File: config.mk
export PLATFORM = asap7
export DESIGN_NAME = regfile_write_buffer
export DESIGN_NICKNAME = d
export VERILOG_FILES = /design/src/rtl/regfile_write_buffer.sv
export SDC_FILE = /design/constraint.sdc
export NUM_CORES = 1
export LEC_CHECK = 0
export BUFFER_PORTS_ARGS = -buffer_cell BUFx4_ASAP7_75t_R
export CAP_MARGIN = 40
export CORE_MARGIN = 1.2
export CORE_UTILIZATION = 55
export CORNER = BC
export DETAILED_ROUTE_END_ITERATION = 8
export PLACE_DENSITY = 0.87
export SLEW_MARGIN = 20
export SYNTH_ARGS = -nofsm -noshare
export SYNTH_HDL_FRONTEND = slang
export SYNTH_SLANG_ARGS = --single-unit
File: constraint.sdc
# times in ps, capacitances in fF
create_clock -name clk -period 390 [get_ports clk]
set_clock_uncertainty 5 [all_clocks]
set_input_delay 19.5 -clock clk [delete_from_list [all_inputs] [get_ports clk]]
set_output_delay 19.5 -clock clk [all_outputs]
set_load 0.5 [all_outputs]
File: src/rtl/regfile_write_buffer.sv
// Write buffer in front of the register file: two producers (memory load has priority over ALU)
// feed a small FIFO that drains one entry per cycle, with newest-match bypass for both read ports.
module regfile_write_buffer #(
    parameter int WIDTH = 16,
    parameter int DEPTH = 4,
    parameter int AW    = 3
) (
    input  logic                     clk,
    input  logic                     rst,
    input  logic                     alu_valid,
    input  logic [AW-1:0]            alu_reg,
    input  logic [WIDTH-1:0]         alu_data,
    output logic                     alu_ready,
    input  logic                     mem_valid,
    input  logic [AW-1:0]            mem_reg,
    input  logic [WIDTH-1:0]         mem_data,
    output logic                     mem_ready,
    input  logic                     drain_en,
    output logic                     write,
    output logic [AW-1:0]            wreg,
    output logic [WIDTH-1:0]         wd,
    input  logic [AW-1:0]            rreg1,
    input  logic [AW-1:0]            rreg2,
    output logic                     fwd1_hit,
    output logic                     fwd2_hit,
    output logic [WIDTH-1:0]         fwd1_data,
    output logic [WIDTH-1:0]         fwd2_data,
    output logic [$clog2(DEPTH):0]   count,
    output logic                     full,
    output logic                     empty
);
    localparam int PW = $clog2(DEPTH);

    logic [AW-1:0]    reg_q  [DEPTH];
    logic [WIDTH-1:0] data_q [DEPTH];
    logic [PW-1:0]    rd_ptr_q, rd_ptr_d;
    logic [PW-1:0]    wr_ptr_q, wr_ptr_d;
    logic [PW:0]      count_q, count_d;

    logic             enq, deq, enq_ok;
    logic [AW-1:0]    enq_reg;
    logic [WIDTH-1:0] enq_data;
    logic [PW-1:0]    head_ptr;
    logic [DEPTH-1:0] slot_valid;

    assign full      = (count_q == (PW+1)'(DEPTH));
    assign empty     = (count_q == '0);
    assign count     = count_q;

    assign deq       = drain_en && !empty;
    assign enq_ok    = !full || deq;
    assign mem_ready = enq_ok;
    assign alu_ready = enq_ok && !mem_valid;
    assign enq       = (mem_valid && mem_ready) || (alu_valid && alu_ready);
    assign enq_reg   = mem_valid ? mem_reg  : alu_reg;
    assign enq_data  = mem_valid ? mem_data : alu_data;

    // When idle the port keeps showing the entry that drained last.
    assign head_ptr  = empty ? (rd_ptr_q - 1'b1) : rd_ptr_q;
    assign write     = deq;
    assign wreg      = reg_q[head_ptr];
    assign wd        = data_q[head_ptr];

    always_comb begin
        rd_ptr_d = deq ? rd_ptr_q + 1'b1 : rd_ptr_q;
        wr_ptr_d = enq ? wr_ptr_q + 1'b1 : wr_ptr_q;
        count_d  = count_q;
        if (enq && !deq)
            count_d = count_q + 1'b1;
        else if (deq && !enq)
            count_d = count_q - 1'b1;
    end

    // A slot is live when its distance from the read pointer is below the occupancy.
    generate
        for (genvar gi = 0; gi < DEPTH; gi++) begin : g_valid
            logic [PW-1:0] age;
            assign age            = PW'(gi) - rd_ptr_q;
            assign slot_valid[gi] = ({1'b0, age} < count_q);
        end
    endgenerate

    // Scan oldest to newest so the newest matching entry overwrites earlier ones.
    always_comb begin
        fwd1_hit  = 1'b0;
        fwd2_hit  = 1'b0;
        fwd1_data = '0;
        fwd2_data = '0;
        for (int k = 0; k < DEPTH; k++) begin
            logic [PW-1:0] idx;
            idx = rd_ptr_q + PW'(k);
            if (slot_valid[idx] && reg_q[idx] == rreg1) begin
                fwd1_hit  = 1'b1;
                fwd1_data = data_q[idx];
            end
            if (slot_valid[idx] && reg_q[idx] == rreg2) begin
                fwd2_hit  = 1'b1;
                fwd2_data = data_q[idx];
            end
        end
    end

    always_ff @(posedge clk or negedge rst) begin
        if (!rst) begin
            rd_ptr_q <= '0;
            wr_ptr_q <= '0;
            count_q  <= '0;
            for (int i = 0; i < DEPTH; i++) begin
                reg_q[i]  <= '0;
                data_q[i] <= '0;
            end
        end else begin
            if (enq) begin
                reg_q[wr_ptr_q]  <= enq_reg;
                data_q[wr_ptr_q] <= enq_data;
            end
            rd_ptr_q <= rd_ptr_d;
            wr_ptr_q <= wr_ptr_d;
            count_q  <= count_d;
        end
    end
endmodule

==> flow_metrics.py, run 1 <==
metrics = {
    "final_layout": {
        "fin_nets": 1297,
        "drive_gt1_frac": 0.3911,
        "instances_no_fill": 1365,
        "layout_commonest_cell": "AO21x1",
        "areaGrowthSynthToFinish_pct": 12.27,
        "diodes": 0,
        "layout_common_cells": "AO21x1 (123), NAND2x1 (122), BUFx4 (118)",
    },
    "logic_synthesis": {
        "synthSimpleGateAreaFrac": 0.2649,
        "syn_inst": 1115,
        "synth_top_cell_by_area": "DFFASRHQNx1",
        "synth_xor_area_frac": 0.02339,
        "synthDistinctLibCells": 41,
        "synth_compound_area_frac": 0.3842,
        "synth_comb_area_leader": "compound AO/OA/AOI/OAI gates",
        "synth_area_um2": 130.3,
        "yosysTopAreaCellShare": 0.2415,
        "ys_top_cells_by_area": "DFFASRHQNx1 (24%), OA211x2 (9.0%), NAND2x1 (8.3%), AO21x1 (8.3%), AOI21x1 (6.5%)",
        "postSynthAreaPerCell_um2": 0.1168,
        "synth-seq-cells": 83,
        "ys_warn_count": 1,
        "synth_adder_area_share": 0,
        "ys_seq_area_frac": 0.2415,
    },
    "sta": {
        "rsz0062_at_grt": "false",
        "tightest_slew_ps": 209.8,
        "tns_ps": 0,
        "fin_crit_ps": 382.0,
        "whs_ps": -2.636,
        "fmax_mhz": 2618,
        "setup_ws_ps": 8.022,
        "slew_headroom": 0.3443,
        "hold_viol": 2,
        "finalSetupViolCount": 0,
        "maxSlewViolCount": 0,
        "finalCritPeriodShare": 0.9794,
    },
    "floorplan": {
        "ios": 110,
        "die_w_um": 17.79,
        "coreArea_um2": 231.9,
        "row_count": 56,
        "initial_core_util": 0.5618,
        "die_h_um": 17.79,
        "die-area_um2": 316.5,
    },
    "global_routing": {
        "grt_first_pass_wirelength_um": 4697,
        "grt_max_degree": 91,
        "track_usage": 0.1095,
        "grt_pass1_vias": 9220,
        "gr-total-overflow": 0,
    },
    "drt": {
        "drt_iter0_drc": 352,
        "ant_nets": 0,
        "firstDrtPassIters": 4,
        "wire_per_inst_um": 2.168,
        "vias": 11030,
        "drc": 0,
        "vias_per_cell": 8.084,
        "wl_um": 2959,
    },
    "setup_path": {
        "cp.required_ps": 366,
        "cp-start-kind": "flop",
        "endpoint_kind": "output pin",
        "worst-path-max-fanout": 90,
        "cp_data_arrival_time_ps": 357,
        "worstSetupPathType": "reg2out",
    },
    "clock_network": {
        "cts_max_level": 3,
        "cts_num_sinks": 83,
        "cts_buffers": 9,
        "clockBufferDepth": 2,
        "clkSlewWorstSetupHoldPaths_ps": 22,
        "cts-root-buf": "BUFx4",
        "clock_latency_ps": 49,
        "cts_tree": "built",
    },
    "power_and_ir_drop": {
        "finalPower_mw": 4.823,
        "p_leak_nw": 87.29,
        "powerDensity_nw_per_um2": 32970,
        "peakVddDrop_v": 0.01287,
    },
    "job": {
        "max_cap_viol_count": 0,
    },
    "place": {
        "place.port_buffers": 109,
        "gp_congestion": 0.5770,
        "pre_cts_slack_ps": 48.11,
        "hpwl_um": 2381,
        "place_inst": 1334,
    },
    "status": {
        "failed_checks": "hold timing",
        "status": "complete, but fails checks",
    },
    "min_path": {
        "holdCritPathClass": "in2async",
    },
}
## flip-flops by register name, indices dropped and copies added, names as in the netlist
register / count
rd_ptr_q: 2
data_q: 64
wr_ptr_q: 2
reg_q: 12
count: 3
## metrics by stage
stage | hold slack (ps) | utilization | instance area (µm²)
floorplan | -2.404 | - | 133.9
global placement | 34.03 | 0.6128 | 142.1
detailed placement | 34.32 | 0.6138 | 142.3
CTS | 0.02449 | 0.6274 | 145.5
global route | 0.7743 | 0.6307 | 146.3
finish | -2.636 | 0.6307 | 146.3
## layer usage
| metal | vias to the layer above | wire, µm | track usage |
|---|---|---|---|
| M3 | 907 | 1338 | 0.1994 |
| M6 | 0 | 0 | 0 |
| M5 | 0 | 72 | 0.02219 |
| M2 | 5922 | 1163 | 0.2929 |
| M4 | 69 | 384 | 0.02314 |
| M1 | 4136 | - | - |
| M7 | - | 0 | 0 |
## timing repair
item                                   4_1_cts  5_1_grt
endpoints found under the hold margin       63        3
hold buffers                                 9        2
gates cloned                                 0        0
gates resized for setup                      2        6
setup buffers                                0        4
setup endpoints to repair                   17       29
pin swaps                                    0        1
## Yosys cell counts, drive strengths merged
| library cell | count |
|---|---|
| BUF | 101 |
| OA211 | 100 |
| OAI21 | 15 |
| OR3 | 36 |
| AO22 | 15 |
| DFFASRHQN | 83 |
| XNOR2 | 16 |
| AOI221 | 1 |
| AO211 | 1 |
| AND2 | 80 |
| OA31 | 1 |
| AND4 | 7 |
| AO21 | 123 |
| NAND3 | 2 |
| OR2 | 21 |
| NAND2 | 128 |
| OR4 | 5 |
| AOI22 | 6 |
| AO221 | 14 |
| OA221 | 1 |
| AO222 | 1 |
| AND3 | 80 |
| OR5 | 1 |
| OA22 | 17 |
| XOR2 | 3 |
| INV | 73 |
| OAI22 | 1 |
| NOR2 | 22 |
| NOR3 | 3 |
| OA21 | 81 |
| AOI21 | 73 |
| AOI211 | 3 |
| TIEHI | 1 |
## final cells by class
type | count | area (µm²)
Tie cell | 83 | 3.630
Clock inverter | 6 | 1.268
Clock buffer | 10 | 1.152
Tap cell | 112 | 3.266
Timing Repair Buffer | 141 | 14.49
Inverter | 73 | 3.251
Sequential cell | 83 | 31.46
Fill cell | 1205 | 85.63
Multi-Input combinational cell | 857 | 87.73
## worst paths after layout
kind	from	to	slack, ps	depth (start not counted)
max	rd_ptr_q[1]	fwd1_data[8]	8	10
min	rst	data_q[59]	-3	3
max reg2reg	count[2]	data_q[26]	105	6
min reg2reg	data_q[7]	data_q[7]	35	1
max in group asynchronous	rst	count[1]	314	3
min in group clk	alu_data[13]	data_q[61]	0.6	4
## logic make-up (layout without fill, tap and decap cells)
group           after synthesis  count (layout)
flops                        83              83
buf+inv                     174             230
other cells                   1              83
xor+xnor                     19              19
simple gates                385             385
compound gates              453             453
## report_power, final
group          internal [mW]  switching (mW)  leakage (nW)
registers              0.582           0.227          10.1
logic                   2.04            1.76          75.7
clock network         0.0863           0.128          1.43
## critical path: stages, from the launching register on
cell         delay (ps)
DFFASRHQNx1          49
BUFx6f               28
BUFx10               33
NAND2x1              30
OA211x2              23
AO21x1               15
AND3x1               19
AO22x1               17
OA211x2              20
OA22x2               16
BUFx4                17
Power figures use the tool's default switching activity.
==> run 2: changes to the inputs <==
--- a/config.mk
+++ b/config.mk
@@ -5,12 +5,14 @@
 export SDC_FILE = /design/constraint.sdc
 export NUM_CORES = 1
 export LEC_CHECK = 0
+export ABC_CLOCK_PERIOD_IN_PS = 390
 export BUFFER_PORTS_ARGS = -buffer_cell BUFx4_ASAP7_75t_R
 export CAP_MARGIN = 40
 export CORE_MARGIN = 1.2
 export CORE_UTILIZATION = 55
 export CORNER = BC
 export DETAILED_ROUTE_END_ITERATION = 8
+export HOLD_SLACK_MARGIN = 15.0
 export PLACE_DENSITY = 0.87
 export SLEW_MARGIN = 20
 export SYNTH_ARGS = -nofsm -noshare
==> flow_metrics.py, run 2 (synthesis gave the netlist of run 1 again) <==
metrics = {
    "clock_network": {
        "clockBufferDepth": 2,
        "cts_num_sinks": 83,
        "clock_latency_ps": 49,
        "cts_max_level": 3,
        "cts_tree": "built",
        "clkSlewWorstSetupHoldPaths_ps": 21,
        "cts-root-buf": "BUFx4",
        "cts_buffers": 9,
    },
    "global_routing": {
        "track_usage": 0.1129,
        "grt_first_pass_wirelength_um": 4845,
        "grt_max_degree": 91,
        "gr-total-overflow": 0,
        "grt_pass1_vias": 9581,
    },
    "final_layout": {
        "areaGrowthSynthToFinish_pct": 16.51,
        "largest_reg_flops": 64,
        "layout_common_cells": "AO21x1 (123), NAND2x1 (122), BUFx4 (118)",
        "diodes": 0,
        "regMostFlops": "data_q",
        "fin_nets": 1366,
        "layout_commonest_cell": "AO21x1",
        "drive_gt1_frac": 0.4228,
        "utilization": 0.6546,
    },
    "floorplan": {
        "die_h_um": 17.79,
        "die_w_um": 17.79,
        "coreArea_um2": 231.9,
        "initial_core_util": 0.5618,
        "die-area_um2": 316.5,
        "row_count": 56,
        "ios": 110,
    },
    "power_and_ir_drop": {
        "pwr-share-clk": 0.044,
        "finalPower_mw": 4.850,
        "swShare": 0.4388,
        "powerDensity_nw_per_um2": 31960,
        "p_leak_nw": 90.92,
        "internal_power_mw": 2.722,
        "switching_power_mw": 2.128,
        "peakVddDrop_v": 0.01284,
        "combPwrFrac": 0.789,
        "power.share.sequential": 0.167,
    },
    "drt": {
        "drc": 0,
        "ant_nets": 0,
        "wl_um": 3079,
        "wire_per_inst_um": 2.147,
        "drt_iter0_drc": 359,
        "vias_per_cell": 7.954,
        "vias": 11410,
        "firstDrtPassIters": 4,
    },
    "sta": {
        "tns_ps": 0,
        "maxSlewViolCount": 0,
        "slew_headroom": 0.5976,
        "finalCritPeriodShare": 0.9692,
        "fin_crit_ps": 378.0,
        "tightest_slew_ps": 128.8,
        "finalSetupViolCount": 0,
        "fmax_mhz": 2646,
        "rsz0062_at_grt": "false",
        "hold_viol": 0,
        "setup_ws_ps": 12.00,
        "whs_ps": 16.97,
    },
    "setup_path": {
        "cp_data_arrival_time_ps": 354,
        "cp-start-kind": "flop",
        "cp.required_ps": 366,
        "cp_slowest_cell": "DFFASRHQNx1",
        "path_cells": "BUFx6f > BUFx10 > NAND2x1 > OA211x2 > AO21x1 > AND3x1 > AO22x1 > OA211x2 > OA22x2 > BUFx4",
        "r2r_slack_ps": 104,
        "crit_path_frequent_cell": "OA211x2",
        "worst-path-max-fanout": 90,
        "worstSetupPathType": "reg2out",
        "endpoint_kind": "output pin",
        "slowest_delay_ps": 49,
    },
    "job": {
        "max_cap_viol_count": 0,
    },
    "status": {
        "status": "complete, no violations",
    },
    "place": {
        "gp_congestion": 0.5770,
        "place.port_buffers": 109,
        "pre_cts_slack_ps": 48.11,
        "hpwl_um": 2381,
    },
    "min_path": {
        "holdCritPathClass": "in2reg",
    },
}
-- run 2: cell count changes in the layout (fill, tap and decap cells not counted), sizes merged --
cell	delta
BUF	+69
-- run 2: what timing repair did --
action | CTS | global route
gates resized for setup | 2 | 6
hold buffers | 77 | 1
endpoints found under the hold margin | 163 | 6
setup buffers | 0 | 4
cloned | 0 | 0
pin swaps | 0 | 1
endpoints found under the setup margin | 17 | 29
-- run 2: critical path: cells and delay by family, from the launching register on --
kind / cells / cell delay [ps]
buf+inv: 3 / 80
simple gates: 2 / 48
flops: 1 / 49
compound gates: 5 / 91
-- run 2: area by class of cell --
class                      count  area, µm²
clock buffer                  10      1.152
clock inverter                 6      1.268
fill                        1174      80.10
inverter                      73      3.251
multi-input combinational    857      87.73
sequential                    83      31.46
tap                          112      3.266
tie                           83      3.630
timing repair buffer         210      20.02
-- run 2: power by group through the flow --
stage               sequential, mW  clock (mW)  combinational, mW
global placement             0.806           0               3.71
floorplan                    0.763           0               3.08
CTS                          0.803       0.214               3.77
detailed placement           0.814           0               3.74
finish                       0.810       0.214               3.83
global route                 0.818       0.223               3.97
-- run 2: final timing paths --
| kind | depth (start not counted) | startpoint | endpoint |
|---|---|---|---|
| worst max-delay path | 10 | rd_ptr_q[1] | fwd1_data[8] |
| worst min-delay path | 5 | drain_en | count[1] |
| worst max register to register | 7 | count[2] | data_q[27] |
| worst min register to register | 1 | data_q[7] | data_q[7] |
| max in group asynchronous | 8 | rst | count[1] |
| min in group asynchronous | 6 | rst | data_q[58] |
-- run 2: stage by stage --
step / cells / instance area, µm²
floorplan: 1197 / 133.9
global placement: 1333 / 142.1
detailed placement: 1334 / 142.3
CTS: 1427 / 150.4
global route: 1434 / 151.8
finish: 1434 / 151.8
-- run 2: per-layer routing --
layer  wire length (µm)  global-route usage  up-vias
M4                  404             0.02314       87
M1                    -                   -     4274
M6                    0                   0        0
M3                 1412              0.2101      948
M7                    0                   0        -
M5                   88             0.02219        0
M2                 1174              0.2981     6097
